Note: the PDK is modified. The flow below ran on IHP SG13G2 with a modified .lib file, in which the cells' delays, pin capacitances and power were randomly rescaled. The results are therefore not those of the original IHP SG13G2. The other PDK files (.lef, .gds, wire RC) are unchanged.

`config.mk`:
```
export PLATFORM = ihp-sg13g2
export DESIGN_NAME = s4ga_stream_core
export DESIGN_NICKNAME = d
export VERILOG_FILES = /design/src/rtl/s4ga_stream_core.sv
export SDC_FILE = /design/constraint.sdc
export NUM_CORES = 1
export LEC_CHECK = 0
export BUFFER_PORTS_ARGS = -buffer_cell sg13g2_buf_2
export CAP_MARGIN = 20
export CORE_AREA = 25 25 170 173
export DETAILED_ROUTE_END_ITERATION = 12
export DIE_AREA = 0 0 195 198
export HOLD_SLACK_MARGIN = 0.08
export LIB_FILES = /design/modified/sg13g2_stdcell_typ_1p20V_25C.lib
export PLACE_DENSITY = 0.69
export SYNTH_ARGS = -nofsm -noshare
export SYNTH_HDL_FRONTEND = slang
export SYNTH_SLANG_ARGS = --single-unit
```
`constraint.sdc`:
```
create_clock -name clk -period 3.8 [get_ports clk]
set_input_delay 0.57 -clock clk [delete_from_list [all_inputs] [get_ports clk]]
set_output_delay 0.57 -clock clk [all_outputs]
set_load 0.1 [all_outputs]
```
`src/rtl/s4ga_stream_core.sv`:
```
// s4ga_stream_core: K-input LUT fabric evaluated one record at a time from a stallable SI_W-bit stream.
// Optional macro S4GA_FF_EN: per-record mode segment marks a LUT registered until frame end.

module s4ga_stream_core #(
    parameter int N    = 64,
    parameter int K    = 4,
    parameter int I    = 4,
    parameter int O    = 8,
    parameter int SI_W = 4
) (
    input  logic            clk,
    input  logic            rst_n,
    input  logic            si_valid,
    input  logic [SI_W-1:0] si,
    input  logic [I-1:0]    inputs,
    output logic [O-1:0]    outputs,
    output logic            frame_done,
    output logic            lut_valid,
    output logic            lut_out,
    output logic            err
);
    localparam int IDX_W     = $clog2(3 + I + N);
    localparam int IDX_SEGS  = (IDX_W + SI_W - 1) / SI_W;
    localparam int FLD_W     = IDX_SEGS * SI_W;
    localparam int MASK_W    = 2 ** K;
    localparam int MASK_SEGS = MASK_W / SI_W;
    localparam int SEG_MAX   = (IDX_SEGS > MASK_SEGS) ? IDX_SEGS : MASK_SEGS;
    localparam int SEG_W     = $clog2(SEG_MAX + 1);
    localparam int N_W       = $clog2(N);
    localparam int K_W       = $clog2(K + 1);

    logic [N-1:0]      luts, luts_upd;
    logic              q;
    logic [I-1:0]      ins;
    logic [N_W-1:0]    n;
    logic [K_W-1:0]    k;
    logic [SEG_W-1:0]  seg;
    logic [FLD_W-1:0]  fld, fld_full;
    logic [K-1:0]      addr;
    logic [MASK_W-1:0] mask_sh, mask_full;
    logic              seg_ok, in_mask, idx_last, mask_last, frame_end;
    logic              idx_bit, idx_bad, value, half;
`ifdef S4GA_FF_EN
    logic [N-1:0]      pending, pend_upd, regd, regd_upd;
    logic              mode_phase, cur_reg;
`endif

    always_comb begin
`ifdef S4GA_FF_EN
        seg_ok = si_valid && !mode_phase;
`else
        seg_ok = si_valid;
`endif
        in_mask   = (k == K_W'(K));
        fld_full  = (fld << SI_W) | FLD_W'(si);
        mask_full = (mask_sh << SI_W) | MASK_W'(si);
        idx_last  = seg_ok && !in_mask && (seg == SEG_W'(IDX_SEGS - 1));
        mask_last = seg_ok && in_mask && (seg == SEG_W'(MASK_SEGS - 1));
        frame_end = mask_last && (n == N_W'(N - 1));
        value     = mask_full[addr];
        half      = mask_full[{1'b0, addr[K-2:0]}];
    end

    always_comb begin
        idx_bit = 1'b0;
        idx_bad = 1'b0;
        if (fld_full == FLD_W'(1))
            idx_bit = 1'b1;
        else if (fld_full == FLD_W'(2))
            idx_bit = q;
        else if ({1'b0, fld_full} >= (FLD_W + 1)'(3 + I + N))
            idx_bad = 1'b1;
        for (int unsigned j = 0; j < I; j++)
            if (fld_full == FLD_W'(3 + j)) idx_bit = ins[j];
        for (int unsigned j = 0; j < N; j++)
            if (fld_full == FLD_W'(3 + I + j)) idx_bit = luts[j];
    end

    // Registered LUTs park their value in pending and are folded into luts at frame end.
    always_comb begin
        luts_upd = luts;
`ifdef S4GA_FF_EN
        pend_upd = pending;
        regd_upd = regd;
        if (mask_last) begin
            regd_upd[n] = cur_reg;
            if (cur_reg) pend_upd[n] = value;
            else         luts_upd[n] = value;
        end
        if (frame_end)
            for (int unsigned i = 0; i < N; i++)
                if (regd_upd[i]) luts_upd[i] = pend_upd[i];
`else
        if (mask_last) luts_upd[n] = value;
`endif
    end

    always_ff @(posedge clk or negedge rst_n) begin
        if (!rst_n) begin
            luts       <= '0;
            q          <= 1'b0;
            ins        <= '0;
            n          <= '0;
            k          <= '0;
            seg        <= '0;
            fld        <= '0;
            addr       <= '0;
            mask_sh    <= '0;
            outputs    <= '0;
            frame_done <= 1'b0;
            lut_valid  <= 1'b0;
            lut_out    <= 1'b0;
            err        <= 1'b0;
`ifdef S4GA_FF_EN
            pending    <= '0;
            regd       <= '0;
            mode_phase <= 1'b1;
            cur_reg    <= 1'b0;
`endif
        end else begin
            ins        <= inputs;
            luts       <= luts_upd;
            lut_valid  <= mask_last;
            frame_done <= frame_end;
            if (mask_last) begin
                lut_out <= value;
                q       <= half;
            end
            if (frame_end) outputs <= luts_upd[N-1 -: O];
            if (idx_last && idx_bad) err <= 1'b1;
`ifdef S4GA_FF_EN
            pending <= pend_upd;
            regd    <= regd_upd;
            if (si_valid && mode_phase) begin
                cur_reg    <= si[0];
                mode_phase <= 1'b0;
            end
            if (mask_last) mode_phase <= 1'b1;
`endif
            if (seg_ok) begin
                if (!in_mask) begin
                    if (idx_last) begin
                        addr <= {addr[K-2:0], idx_bit};
                        fld  <= '0;
                        seg  <= '0;
                        k    <= k + 1'b1;
                    end else begin
                        fld <= fld_full;
                        seg <= seg + 1'b1;
                    end
                end else if (mask_last) begin
                    mask_sh <= '0;
                    seg     <= '0;
                    k       <= '0;
                    n       <= (n == N_W'(N - 1)) ? '0 : n + 1'b1;
                end else begin
                    mask_sh <= mask_full;
                    seg     <= seg + 1'b1;
                end
            end
        end
    end
endmodule
```
`ihp-sg13g2_excerpts/config.mk`:
```
# Some lines of ihp-sg13g2/config.mk
# A value set with ?= is a default, which the design's own settings replace.
export DONT_USE_CELLS += \
sg13g2_lgcp_1 \
sg13g2_sighold \
sg13g2_slgcp_1 \
sg13g2_dfrbp_2
export IO_PLACER_V ?= Metal2
export IO_PLACER_H ?= Metal3
export MIN_ROUTING_LAYER    ?= Metal2
export MAX_ROUTING_LAYER    ?= Metal5
```
`ihp-sg13g2_excerpts/tech.lef`:
```
# Some lines of ihp-sg13g2/lef/sg13g2_tech.lef
LAYER Metal2
  TYPE ROUTING ;
  DIRECTION VERTICAL ;
  PITCH 0.48 ;
  WIDTH 0.20 ;
END Metal2
LAYER Metal3
  TYPE ROUTING ;
  DIRECTION HORIZONTAL ;
  PITCH 0.42 ;
  WIDTH 0.20 ;
END Metal3
LAYER Metal4
  TYPE ROUTING ;
  DIRECTION VERTICAL ;
  PITCH 0.48 ;
  WIDTH 0.20 ;
END Metal4
LAYER Metal5
  TYPE ROUTING ;
  DIRECTION HORIZONTAL ;
  PITCH 0.42 ;
  WIDTH 0.20 ;
END Metal5
# Some lines of ihp-sg13g2/lef/sg13g2_stdcell.lef
SITE CoreSite
  CLASS CORE ;
  SIZE 0.48 BY 3.78 ;
END CoreSite
```
`ihp-sg13g2_excerpts/setRC.tcl`:
```
# Some lines of ihp-sg13g2/setRC.tcl
# kohm/um and pF/um, for estimates until the routed wires are extracted.
set_layer_rc -layer Metal2 -resistance 2.53519E-03 -capacitance 1.69121E-04
set_layer_rc -layer Metal3 -resistance 1.54329E-03 -capacitance 1.82832E-04
set_layer_rc -layer Metal4 -resistance 6.31424E-04 -capacitance 1.66454E-04
set_layer_rc -layer Metal5 -resistance 6.84051E-04 -capacitance 8.57431E-05
set_wire_rc -signal -resistance 2.07259E-03 -capacitance 1.73072E-04
set_wire_rc -clock -resistance 2.48603E-03 -capacitance 1.44812E-04
```
`ihp-sg13g2_excerpts/modified/cells.lib`:
```
/* Modified .lib (not the original IHP SG13G2 values) */
/* Excerpt of the modified library that the flow read. Cells: for some kinds of gate, the type with
   the most total area after synthesis. It also covers part of the worst setup path after synthesis.
   Delay tables are given for some arcs of that path, cut to the rows and columns near its slews and
   loads. The other tables are samples, cut to their first index points. Other cells, attributes and
   tables are omitted. */
/* /design/modified/sg13g2_stdcell_typ_1p20V_25C.lib (modified) */
library (sg13g2_stdcell_typ_1p20V_25C) {
  delay_model : table_lookup;
  capacitive_load_unit (1,pf);
  leakage_power_unit : "1pW";
  time_unit : "1ns";
  voltage_unit : "1V";
  nom_voltage : 1.2;
  power_lut_template (POWER_7x7ds1) {
    variable_1 : input_transition_time;
    variable_2 : total_output_net_capacitance;
  }
  lu_table_template (TIMING_DELAY_7x7ds1) {
    variable_1 : input_net_transition;
    variable_2 : total_output_net_capacitance;
  }
  power_lut_template (passive_POWER_7x1ds1) {
    variable_1 : input_transition_time;
  }
  cell (sg13g2_a22oi_1) {
    area : 10.8486;
    cell_leakage_power : 156.917;
    pin (Y) {
      direction : "output";
      function : "!((A1*A2)+(B1*B2))";
      timing () {
        related_pin : "A1";
        timing_sense : negative_unate;
        timing_type : combinational;
        cell_rise (TIMING_DELAY_7x7ds1) {
          index_1 ("0.0186, 0.0966");
          index_2 ("0.001, 0.0234, 0.039");
          values ( \
            "0.0773277, 0.265336, 0.39431", \
            "0.1173, 0.312964, 0.442471" \
          );
        }
      }
    }
    pin (A1) {
      direction : "input";
      capacitance : 0.00304154;
    }
    pin (A2) {
      direction : "input";
      capacitance : 0.00303378;
    }
    pin (B1) {
      direction : "input";
      capacitance : 0.00297711;
    }
    pin (B2) {
      direction : "input";
      capacitance : 0.00295508;
    }
  }
  cell (sg13g2_and2_1) {
    area : 9.072;
    cell_leakage_power : 196.782;
    pin (X) {
      direction : "output";
      function : "(A*B)";
      timing () {
        related_pin : "A";
        timing_sense : positive_unate;
        timing_type : combinational;
        cell_rise (TIMING_DELAY_7x7ds1) {
          index_1 ("0.0186, 0.0966, 0.174");
          index_2 ("0.001, 0.0234, 0.039");
          values ( \
            "0.0808829, 0.1648, 0.218118", \
            "0.120154, 0.205259, 0.258484", \
            "0.145925, 0.232038, 0.285539" \
          );
        }
      }
    }
    pin (A) {
      direction : "input";
      capacitance : 0.00289852;
    }
    pin (B) {
      direction : "input";
      capacitance : 0.00289118;
    }
  }
  cell (sg13g2_buf_1) {
    area : 7.2576;
    cell_leakage_power : 101.492;
    pin (X) {
      direction : "output";
      function : "A";
      timing () {
        related_pin : "A";
        timing_sense : positive_unate;
        timing_type : combinational;
        cell_rise (TIMING_DELAY_7x7ds1) {
          index_1 ("0.0186, 0.0966, 0.174");
          index_2 ("0.001, 0.0234");
          values ( \
            "0.052683, 0.122234", \
            "0.0879528, 0.158182", \
            "0.110015, 0.181026" \
          );
        }
      }
    }
    pin (A) {
      direction : "input";
      capacitance : 0.00242183;
    }
  }
  cell (sg13g2_dfrbpq_1) {
    area : 48.9888;
    cell_leakage_power : 740.248;
    pin (Q) {
      direction : "output";
      function : "IQ";
      timing () {
        related_pin : "CLK";
        timing_sense : non_unate;
        timing_type : rising_edge;
        cell_rise (TIMING_DELAY_7x7ds1) {
          index_1 ("0.0186, 0.0966, 0.174");
          index_2 ("0.001, 0.0234");
          values ( \
            "0.134428, 0.190538", \
            "0.166739, 0.223344", \
            "0.188815, 0.245315" \
          );
        }
      }
    }
    pin (CLK) {
      direction : "input";
      capacitance : 0.00216035;
      internal_power () {
        rise_power (passive_POWER_7x1ds1) {
          index_1 ("0.0186, 0.0966, 0.174");
          values ( \
            "0.0186691, 0.0180162, 0.0180609" \
          );
        }
      }
    }
    pin (D) {
      direction : "input";
      capacitance : 0.0011073;
    }
    pin (RESET_B) {
      direction : "input";
      capacitance : 0.00396759;
    }
    ff (IQ,IQN) {
      clear : "RESET_B'";
      clocked_on : "CLK";
      next_state : "D";
    }
  }
  cell (sg13g2_inv_1) {
    area : 5.4432;
    cell_leakage_power : 45.3623;
    pin (Y) {
      direction : "output";
      function : "!(A)";
      timing () {
        related_pin : "A";
        timing_sense : negative_unate;
        timing_type : combinational;
        cell_fall (TIMING_DELAY_7x7ds1) {
          index_1 ("0.0966, 0.174");
          index_2 ("0.001, 0.0234");
          values ( \
            "0.0591295, 0.175596", \
            "0.0751061, 0.226324" \
          );
        }
      }
    }
    pin (A) {
      direction : "input";
      capacitance : 0.00263805;
    }
  }
  cell (sg13g2_mux2_1) {
    area : 18.144;
    cell_leakage_power : 201.998;
    pin (X) {
      direction : "output";
      function : "(!S*A0)+(S*A1)";
      timing () {
        related_pin : "A0";
        timing_sense : positive_unate;
        timing_type : combinational;
        cell_rise (TIMING_DELAY_7x7ds1) {
          index_1 ("0.0186, 0.0966");
          index_2 ("0.001, 0.0234, 0.039");
          values ( \
            "0.0645429, 0.122237, 0.158501", \
            "0.0935559, 0.151521, 0.187865" \
          );
        }
      }
      internal_power () {
        related_pin : "S";
        rise_power (POWER_7x7ds1) {
          index_1 ("0.0186, 0.0966, 0.174");
          index_2 ("0.001, 0.0234, 0.039");
          values ( \
            "0.0131613, 0.0137132, 0.0137531", \
            "0.0130289, 0.0135528, 0.0136374", \
            "0.0129836, 0.0134049, 0.0134942" \
          );
        }
      }
    }
    pin (A0) {
      direction : "input";
      capacitance : 0.00316983;
    }
    pin (A1) {
      direction : "input";
      capacitance : 0.00328846;
    }
    pin (S) {
      direction : "input";
      capacitance : 0.00575735;
    }
  }
  cell (sg13g2_nand2_1) {
    area : 7.2576;
    cell_leakage_power : 72.3086;
    pin (Y) {
      direction : "output";
      function : "!(A*B)";
      internal_power () {
        related_pin : "B";
        rise_power (POWER_7x7ds1) {
          index_1 ("0.0186, 0.0966, 0.174");
          index_2 ("0.001, 0.0234, 0.039");
          values ( \
            "0.00287722, 0.00309485, 0.00305844", \
            "0.00265221, 0.00289405, 0.00290172", \
            "0.00282381, 0.0028031, 0.00285783" \
          );
        }
      }
    }
    pin (A) {
      direction : "input";
      capacitance : 0.00323224;
    }
    pin (B) {
      direction : "input";
      capacitance : 0.00333549;
    }
  }
  cell (sg13g2_nand2_2) {
    area : 10.8864;
    pin (Y) {
      direction : "output";
      function : "!(A*B)";
      timing () {
        related_pin : "B";
        timing_sense : negative_unate;
        timing_type : combinational;
        cell_fall (TIMING_DELAY_7x7ds1) {
          index_1 ("0.0186, 0.0966");
          index_2 ("0.001, 0.0468");
          values ( \
            "0.0449433, 0.178468", \
            "0.0768564, 0.228005" \
          );
        }
      }
    }
    pin (A) {
      direction : "input";
      capacitance : 0.00626261;
    }
    pin (B) {
      direction : "input";
      capacitance : 0.00639871;
    }
  }
  cell (sg13g2_nor2_1) {
    area : 7.2576;
    cell_leakage_power : 66.3388;
    pin (Y) {
      direction : "output";
      function : "!(A+B)";
      timing () {
        related_pin : "A";
        timing_sense : negative_unate;
        timing_type : combinational;
        cell_rise (TIMING_DELAY_7x7ds1) {
          index_1 ("0.0186, 0.0966");
          index_2 ("0.001, 0.0234");
          values ( \
            "0.0343973, 0.141792", \
            "0.0538007, 0.167313" \
          );
        }
      }
    }
    pin (A) {
      direction : "input";
      capacitance : 0.00310149;
    }
    pin (B) {
      direction : "input";
      capacitance : 0.00297744;
    }
  }
  cell (sg13g2_o21ai_1) {
    area : 9.072;
    cell_leakage_power : 117.775;
    pin (Y) {
      direction : "output";
      function : "!((A1+A2)*B1)";
      timing () {
        related_pin : "A1";
        timing_sense : negative_unate;
        timing_type : combinational;
        cell_rise (TIMING_DELAY_7x7ds1) {
          index_1 ("0.0186, 0.0966, 0.174");
          index_2 ("0.001, 0.0234");
          values ( \
            "0.0755309, 0.252699", \
            "0.107744, 0.289316", \
            "0.128689, 0.320654" \
          );
        }
      }
    }
    pin (A1) {
      direction : "input";
      capacitance : 0.00364127;
    }
    pin (A2) {
      direction : "input";
      capacitance : 0.00360785;
    }
    pin (B1) {
      direction : "input";
      capacitance : 0.0034664;
    }
  }
  cell (sg13g2_or2_1) {
    area : 9.072;
    pin (X) {
      direction : "output";
      function : "(A+B)";
      timing () {
        related_pin : "B";
        timing_sense : positive_unate;
        timing_type : combinational;
        cell_fall (TIMING_DELAY_7x7ds1) {
          index_1 ("0.0186, 0.0966, 0.174");
          index_2 ("0.001, 0.0234");
          values ( \
            "0.121283, 0.212621", \
            "0.166348, 0.258906", \
            "0.198309, 0.293004" \
          );
        }
      }
    }
    pin (A) {
      direction : "input";
      capacitance : 0.00212313;
    }
    pin (B) {
      direction : "input";
      capacitance : 0.00197552;
    }
  }
  cell (sg13g2_or4_1) {
    area : 14.5152;
    cell_leakage_power : 95.5639;
    pin (X) {
      direction : "output";
      function : "(A+B+C+D)";
      timing () {
        related_pin : "B";
        timing_sense : positive_unate;
        timing_type : combinational;
        cell_fall (TIMING_DELAY_7x7ds1) {
          index_1 ("0.0186, 0.0966");
          index_2 ("0.001, 0.0234");
          values ( \
            "0.255668, 0.378244", \
            "0.29307, 0.415867" \
          );
        }
      }
    }
    pin (A) {
      direction : "input";
      capacitance : 0.00222555;
    }
    pin (B) {
      direction : "input";
      capacitance : 0.00214755;
    }
    pin (C) {
      direction : "input";
      capacitance : 0.00211938;
    }
    pin (D) {
      direction : "input";
      capacitance : 0.00204877;
    }
  }
  cell (sg13g2_xnor2_1) {
    area : 14.5152;
    cell_leakage_power : 161.657;
    pin (Y) {
      direction : "output";
      function : "!(A^B)";
      timing () {
        related_pin : "A";
        timing_sense : non_unate;
        timing_type : combinational;
        cell_rise (TIMING_DELAY_7x7ds1) {
          index_1 ("0.0186, 0.0966");
          index_2 ("0.001, 0.0234, 0.039");
          values ( \
            "0.0641874, 0.21997, 0.326089", \
            "0.0966866, 0.257928, 0.364477" \
          );
        }
      }
    }
    pin (A) {
      direction : "input";
      capacitance : 0.00483474;
    }
    pin (B) {
      direction : "input";
      capacitance : 0.00437595;
    }
  }
}
```
(results with the modified .lib)
# Yosys cells after proc, flatten, opt, wreduce, memory -nomap -nowiden
# Index checks and enable logic that the tools add are counted.
[totals] regBits=113 latch_bits=0 ram_bits=0 mem_bits_ro=0 inputBits=11 output_inout_bits=12 elab_cells=205 n_memories=0
[classes] n_addsub=3 n_mul=0 n_div=0 magnitude_cmp=5 eq_ne=75 n_shift=0 n_mux=90 bitwise=3 n_reduce_logical=14
[op_table] cell="8-bit by 6-bit equality test with 1-bit output (second input constant)" n=32
[op_table] cell="8-bit by 5-bit equality test with 1-bit output (second input constant)" n=16
[op_table] cell="1-bit 2-to-1 mux" n=76
[op_table] cell="64-bit bitwise mux" n=1
[op_table] cell="8-bit by 4-bit equality test with 1-bit output (second input constant)" n=8
[op_table] cell="64-bit 2-to-1 mux" n=1
[op_table] cell="8-bit by 7-bit equality test with 1-bit output (second input constant)" n=7
[op_table] cell="8-bit by 3-bit equality test with 1-bit output (second input constant)" n=4
[op_table] cell="3-bit 2-to-1 mux" n=6
[op_table] cell="8-bit by 2-bit equality test with 1-bit output (second input constant)" n=2
[op_table] cell="16-bit by 4-bit bitwise OR with 16-bit output" n=1
[op_table] cell="12-bit 2-to-1 mux" n=1
[op_table] cell="3-bit AND reduction" n=3
[op_table] cell="8-bit by 1-bit equality test with 1-bit output (second input constant)" n=1
[op_table] cell="8-bit by 7-bit >= comparator with 1-bit output (second input constant)" n=1
[op_table] cell="8-bit by 4-bit bitwise OR with 8-bit output" n=1
[op_table] cell="1-bit logical AND" n=7
[op_table] cell="6-bit by 7-bit < comparator with 1-bit output (second input constant)" n=1
[op_table] cell="3-bit by 1-bit adder with 3-bit output (second input constant)" n=2
[op_table] cell="6-bit by 1-bit adder with 6-bit output (second input constant)" n=1
[op_table] cell="1-bit demux with 6-bit select" n=1
[op_table] cell="6-bit equality test (second input constant)" n=1
[op_table] cell="6-bit by 1-bit >= comparator with 1-bit output (second input constant)" n=1
[op_table] cell="6-bit 2-to-1 mux" n=1
[op_table] cell="13 further kinds" n=14

# Depth between registers and ports, before layout
[depth] depth_word=72 ltp_mapped=10 mapped_depth_nobuf=7

# Worst setup path after synthesis
# Ideal clock, no wire load.
[synth_timing] path_type="input to register" from="input si_valid" to="register luts[62]" setup_ns=0.121 arrival_time_ns=1.865 t_required_ns=3.679 slack_ns=1.814 cell_stages=10 path_buffers=3 cell_sequence="buf_1 -> inv_1 -> or4_1 -> buf_4 -> inv_4 -> nand2_2 -> or2_1 -> buf_4 -> nand2b_2 -> o21ai_1"
[synth_between] elab_chain_len=3
[synth_lines] element="start, declared" line_no="13" source="input logic si_valid,"
[synth_lines] element="1-bit logical AND (2 in a row)" line_no="58" source="mask_last = seg_ok && in_mask && (seg == SEG_W'(MASK_SEGS - 1));"
[synth_lines] element="via mask_last" line_no="41" source="logic seg_ok, in_mask, idx_last, mask_last, frame_end;"
[synth_lines] element="64-bit 2-to-1 mux" line_no="94" source="if (mask_last) luts_upd[n] = value;"
[synth_lines] element="via luts_upd[62]" line_no="32" source="logic [N-1:0] luts, luts_upd;"
[synth_lines] element="end signal, assigned" line_no="122" source="luts <= luts_upd;"
[synth_lines] element="end, declared" line_no="32"
# The timed path passes the listed nets, and every way through them passes these cells.
# A chain may end at the register's enable or synchronous reset.

# Worst setup path after layout
[layout_timing] from="register seg[2]" to="register luts[56]"
[layout_between] elab_chain_len=3
[layout_lines] element="start, declared" line_no="37" source="logic [SEG_W-1:0] seg;"
[layout_lines] element="start signal, assigned" line_no="149" source="seg <= seg + 1'b1;"
[layout_lines] element="start signal, assigned" line_no="158" source="seg <= seg + 1'b1;"
[layout_lines] element="3-bit by 2-bit equality test with 1-bit output" line_no="58"
[layout_lines] element="1-bit logical AND" line_no="58"
[layout_lines] element="via mask_last" line_no="41"
[layout_lines] element="64-bit 2-to-1 mux" line_no="94"
[layout_lines] element="via luts_upd[56]" line_no="32"
# The timed path passes the listed nets, and every way through them passes these cells.

# Cells and area after synthesis, for the excerpt's cell types
[synth_cells_by_type] cell="dfrbpq_1" n=113 area_um2=5535.7
[synth_cells_by_type] cell="mux2_1" n=78 area_um2=1415.2
[synth_cells_by_type] cell="nand2_1" n=73 area_um2=529.8
[synth_cells_by_type] cell="o21ai_1" n=52 area_um2=471.7
[synth_cells_by_type] cell="nor2_1" n=51 area_um2=370.1
[synth_cells_by_type] cell="buf_1" n=40 area_um2=290.3
[synth_cells_by_type] cell="a22oi_1" n=11 area_um2=119.3
[synth_cells_by_type] cell="xnor2_1" n=6 area_um2=87.1
[synth_cells_by_type] cell="and2_1" n=7 area_um2=63.5
[synth_cells_by_type] cell="inv_1" n=9 area_um2=49.0
[synth_cells_by_type] cell="or4_1" n=2 area_um2=29.0
[synth_cells_by_type] cell="or2_1" n=3 area_um2=27.2
[synth_cells_by_type] cell="nand2_2" n=1 area_um2=10.9
[synth_cells_by_type] cell="types not in the excerpt (17)" n=118 area_um2=1331.8
[synth_cells_by_type] cell="all cells" n=564 area_um2=10330.8

# Cell delays on the worst setup path before layout
# Ideal clock, no wire load.
[synth_path_start] path_type="input to register" port_arrival_ns=0.5700
[synth_path_arcs] cell="buf_1" pins="A -> X" edge_in_out="rise -> rise" input_transition_ns=0.0000 load_pF=0.0210 cell_delay_ns=0.1061
[synth_path_arcs] cell="inv_1" pins="A -> Y" edge_in_out="rise -> fall" input_transition_ns=0.0994 load_pF=0.0021 cell_delay_ns=0.0656
[synth_path_arcs] cell="or4_1" pins="B -> X" edge_in_out="fall -> fall" input_transition_ns=0.0428 load_pF=0.0038 cell_delay_ns=0.2826
[synth_path_arcs] cell="buf_4" pins="A -> X" edge_in_out="fall -> fall" input_transition_ns=0.0648 load_pF=0.0393 cell_delay_ns=0.1181
[synth_path_arcs] cell="inv_4" pins="A -> Y" edge_in_out="fall -> rise" input_transition_ns=0.0482 load_pF=0.0208 cell_delay_ns=0.0579
[synth_path_arcs] cell="nand2_2" pins="B -> Y" edge_in_out="rise -> fall" input_transition_ns=0.0502 load_pF=0.0135 cell_delay_ns=0.0962
[synth_path_arcs] cell="or2_1" pins="B -> X" edge_in_out="fall -> fall" input_transition_ns=0.0763 load_pF=0.0038 cell_delay_ns=0.1661
[synth_path_arcs] cell="buf_4" pins="A -> X" edge_in_out="fall -> fall" input_transition_ns=0.0451 load_pF=0.0298 cell_delay_ns=0.1010
[synth_path_arcs] cell="nand2b_2" pins="A_N -> Y" edge_in_out="fall -> fall" input_transition_ns=0.0404 load_pF=0.0211 cell_delay_ns=0.1884
[synth_path_arcs] cell="o21ai_1" pins="A1 -> Y" edge_in_out="fall -> rise" input_transition_ns=0.1146 load_pF=0.0011 cell_delay_ns=0.1134
[synth_path_end] arrival_time_ns=1.8654 t_required_ns=3.6793 slack_ns=1.8139

(results with the modified .lib)
==> impl_results.md <==
* Result of the run: complete, but fails checks
* Failing checks: fanout limit
* Crit path required time at between 4 and 5 ns
* Cts-stage hold buffer count at 0
* Final-report max-slew violation count at 0
* Mapped Nets at around 580
* Critical Path End Type: register
* Vertical die dimension at between 150 and 200 µm
* Via count of the first global-routing pass at about 4.6k
* Post-CTS setup buffer count at 0
* Most common cell after layout, fill and taps aside: sg13g2_dfrbpq_1
* RSZ-0062 raised after global routing: no
* Final-layout fill cell count at around 1.1k
* Standby leakage power at slightly below 500 nW
* Switching share of power at roughly 17%
* Share of total power in the clock network at between 30% and 40%
* Type of origin of the critical path: register
* Setup total negative slack at 0 ns
* Largest fanout on the critical path at 7
* Wire length of the first global-routing pass at 31,700 µm
* Post-synthesis area per instance at ~18 µm²
* Total CTS buffers at between 40 and 50
* Growth of design area from synthesis to finish at 18.9%
* Peak VDD IR at between 3 and 4 mV
* Commonest cells after routing, fill and taps aside: sg13g2_dfrbpq_1, sg13g2_mux2_1, sg13g2_buf_1, sg13g2_nand2_1, sg13g2_o21ai_1
* Detailed-router iteration count before antenna repair at 4
* Gp weighted congestion at roughly 0.48
* Setup CP Type: reg -> reg
* Initial antenna violation count at 0
* Hold Path Stages at 1
* Number of nets in the layout at approximately 670
* Die outline area at ~39,000 µm²
* Number of levels the H-tree was split into at 5
* Max-fanout violation count at 1
* Hold crit path type: in -> reg
* Boundary Pins at 23
* Cells resized by post-CTS repair at 0
* Ordered list of cells on the worst path: nand3b_1, or4_1, inv_4, nand2_2, or2_1, buf_1, nand2b_2, o21ai_1
* IO buf count at 22
* Standard-cell rows at 38
* Setup violation total in the final timing report at 0
* Sequential area share after synthesis at a little over half
* DR WL/cell at 29.9 µm
* Overall power after layout at around 5.7 mW
* Clock latency at the later pin of the worst-skew pair at 0.40 ns
* Number of register bits inferred by synthesis at between 100 and 150
* Clock period minus worst slack at 2.19 ns
* Number of hold violations in the final report at 0
* Worst reg2reg path depth at 8
* Maximum clock path buffer count at 3
* Clock slew at reported path FFs at 0.02 ns
* Post-DRT Antenna Nets at 0
* Placeable core area at 20,800 µm²
* Syn. warnings at 1
* Cell count after synthesis at 564
* Cell at the root of the clock tree: sg13g2_buf_8
* Antenna Cells at 0
* Worst slew pin tran at roughly 0.38 ns
* Post-route clock period utilization at about 58%
* Count of unique library cells instantiated by Yosys at 30
* TritonCTS clock tree: done
* Cell area after synthesis at approximately 10,000 µm²
* Sinks on Clock Net at between 100 and 150
* Die X at slightly below 200 µm
* Share of power burned in combinational logic at roughly an eighth
* Max Clk Rate at approximately 460 MHz
* Normalized max-slew margin at a little over four fifths
* Portion of total power attributed to sequential cells at between 50% and 60%
* DR DRC count at 0
* # Taps at 0
* Violation count after the first detailed-route iteration at 283
* Internal power summed over all cells at 4.68 mW
* Gr ovfl total at 0
* Dpl hpwl at 14,900 µm
* Biggest cell delay along the critical path at around 0.41 ns
* Detailed-route vias per instance at between 6 and 7
* Data arrival, critical path at roughly 2.5 ns
* Maximum number of pins on one net before global-route repair at 17
* Fraction of final layout cells sized beyond drive strength 1 at a little under an eighth
* Critical-path cell with the highest stage delay: sg13g2_or4_1
* Overall routing resource usage at under 10%
* Pwr/cell area at 460 nW/µm²
* Post-Route Skew at about 0.011 ns
* Total routed wirelength at roughly 20,000 µm
* Total number of vias at about 4.5k
* Switching component of the power at ~0.97 mW
* Most used DFF post-synth: sg13g2_dfrbpq_1
* Starting density of the core at 49.8%
* Max_cap viols at 0
cell type report:
type / instances / area [µm²] / area share (%)
Timing Repair Buffer: 85 / 659 / 5.36
Clock buffer: 64 / 1610 / 13.1
Multi-Input combinational cell: 399 / 4420 / 36.0
Sequential cell: 113 / 5540 / 45.1
Inverter: 10 / 59.9 / 0.487
layer usage:
metal | global-route usage (%) | vias to the layer above | wire length [µm]
Metal1 | - | 2254 | -
Metal2 | 17.8 | 2094 | 10200
Metal3 | 11.4 | 125 | 9050
Metal4 | 0.0686 | 2 | 767
Metal5 | 0 | - | 5
cell families (layout without fill, tap and decap cells):
family                 after synthesis  count (layout)  share of synthesized area, %
multiplexers                        83              83                          15.5
AO/OA/AOI/OAI                       84              84                          8.02
buffers and inverters               52             159                          3.67
XOR/XNOR                             9               9                          1.26
flip-flops                         113             113                          53.6
AND/OR/NAND/NOR                    223             223                          17.9
power groups by stage:
stage / registers [mW] / clock network, mW / logic (mW)
after floorplan: 3.22 / 0 / 0.506
after global placement: 3.23 / 0 / 0.667
after detailed placement: 3.24 / 0 / 0.681
after CTS: 3.22 / 1.76 / 0.686
after global routing: 3.24 / 1.82 / 0.754
final: 3.22 / 1.74 / 0.691
final timing paths:
check | start | to | slack (ns)
min in group asynchronous | rst_n | luts[43] | 0.41
max reg2reg | seg[2] | luts[56] | 1.61
max in group asynchronous | rst_n | n[5] | 2.45
max | seg[2] | luts[56] | 1.61
min reg2reg | lut_out | lut_out | 0.27
min | inputs[0] | ins[0] | 0.26
through the flow:
step | setup WS (ns) | util (%) | hold slack, ns | instance area, µm² | instances
after floorplan | 1.81 | - | 0.251 | 10300 | 564
after global placement | 1.49 | 51.4 | 0.261 | 10700 | 607
after detailed placement | 1.39 | 51.4 | 0.259 | 10700 | 607
after CTS | 1.60 | 59.2 | 0.242 | 12300 | 671
after global routing | 1.40 | 59.2 | 0.223 | 12300 | 671
final | 1.61 | 59.2 | 0.261 | 12300 | 671
cells in the mapped netlist (all sizes together), types with 3 or more instances:
cell type / instances / area share, %
nor2b: 24 / 2.1
mux4: 5 / 1.8
xnor2: 6 / 0.84
xor2: 3 / 0.42
a221oi: 8 / 1.1
or2: 3 / 0.26
a21oi: 12 / 1.1
nand3: 21 / 1.8
o21ai: 52 / 4.6
mux2: 78 / 14
nor4: 5 / 0.53
inv: 10 / 0.58
buf: 42 / 3.1
and2: 7 / 0.61
a22oi: 11 / 1.2
nand2b: 14 / 1.3
nand2: 74 / 5.2
dfrbpq: 113 / 54
nor3: 16 / 1.5
nor2: 51 / 3.6
flip-flops by register name, indices dropped and copies added, names as in the netlist:
signal	flops
seg	3
q	1
n	6
mask_sh	12
fld	4
luts	64
addr	4
outputs	8
lut_out	1
err	1
ins	4
lut_valid	1
frame_done	1
k	3
critical path, delay by kind of cell, from the launching register on:
kind / cells / cell delay [ns]
AO/OA/AOI/OAI: 1 / 0.14
buffers and inverters: 2 / 0.27
flip-flops: 1 / 0.17
AND/OR/NAND/NOR: 5 / 1.47
No activity file was read; power rests on OpenSTA's default activity.
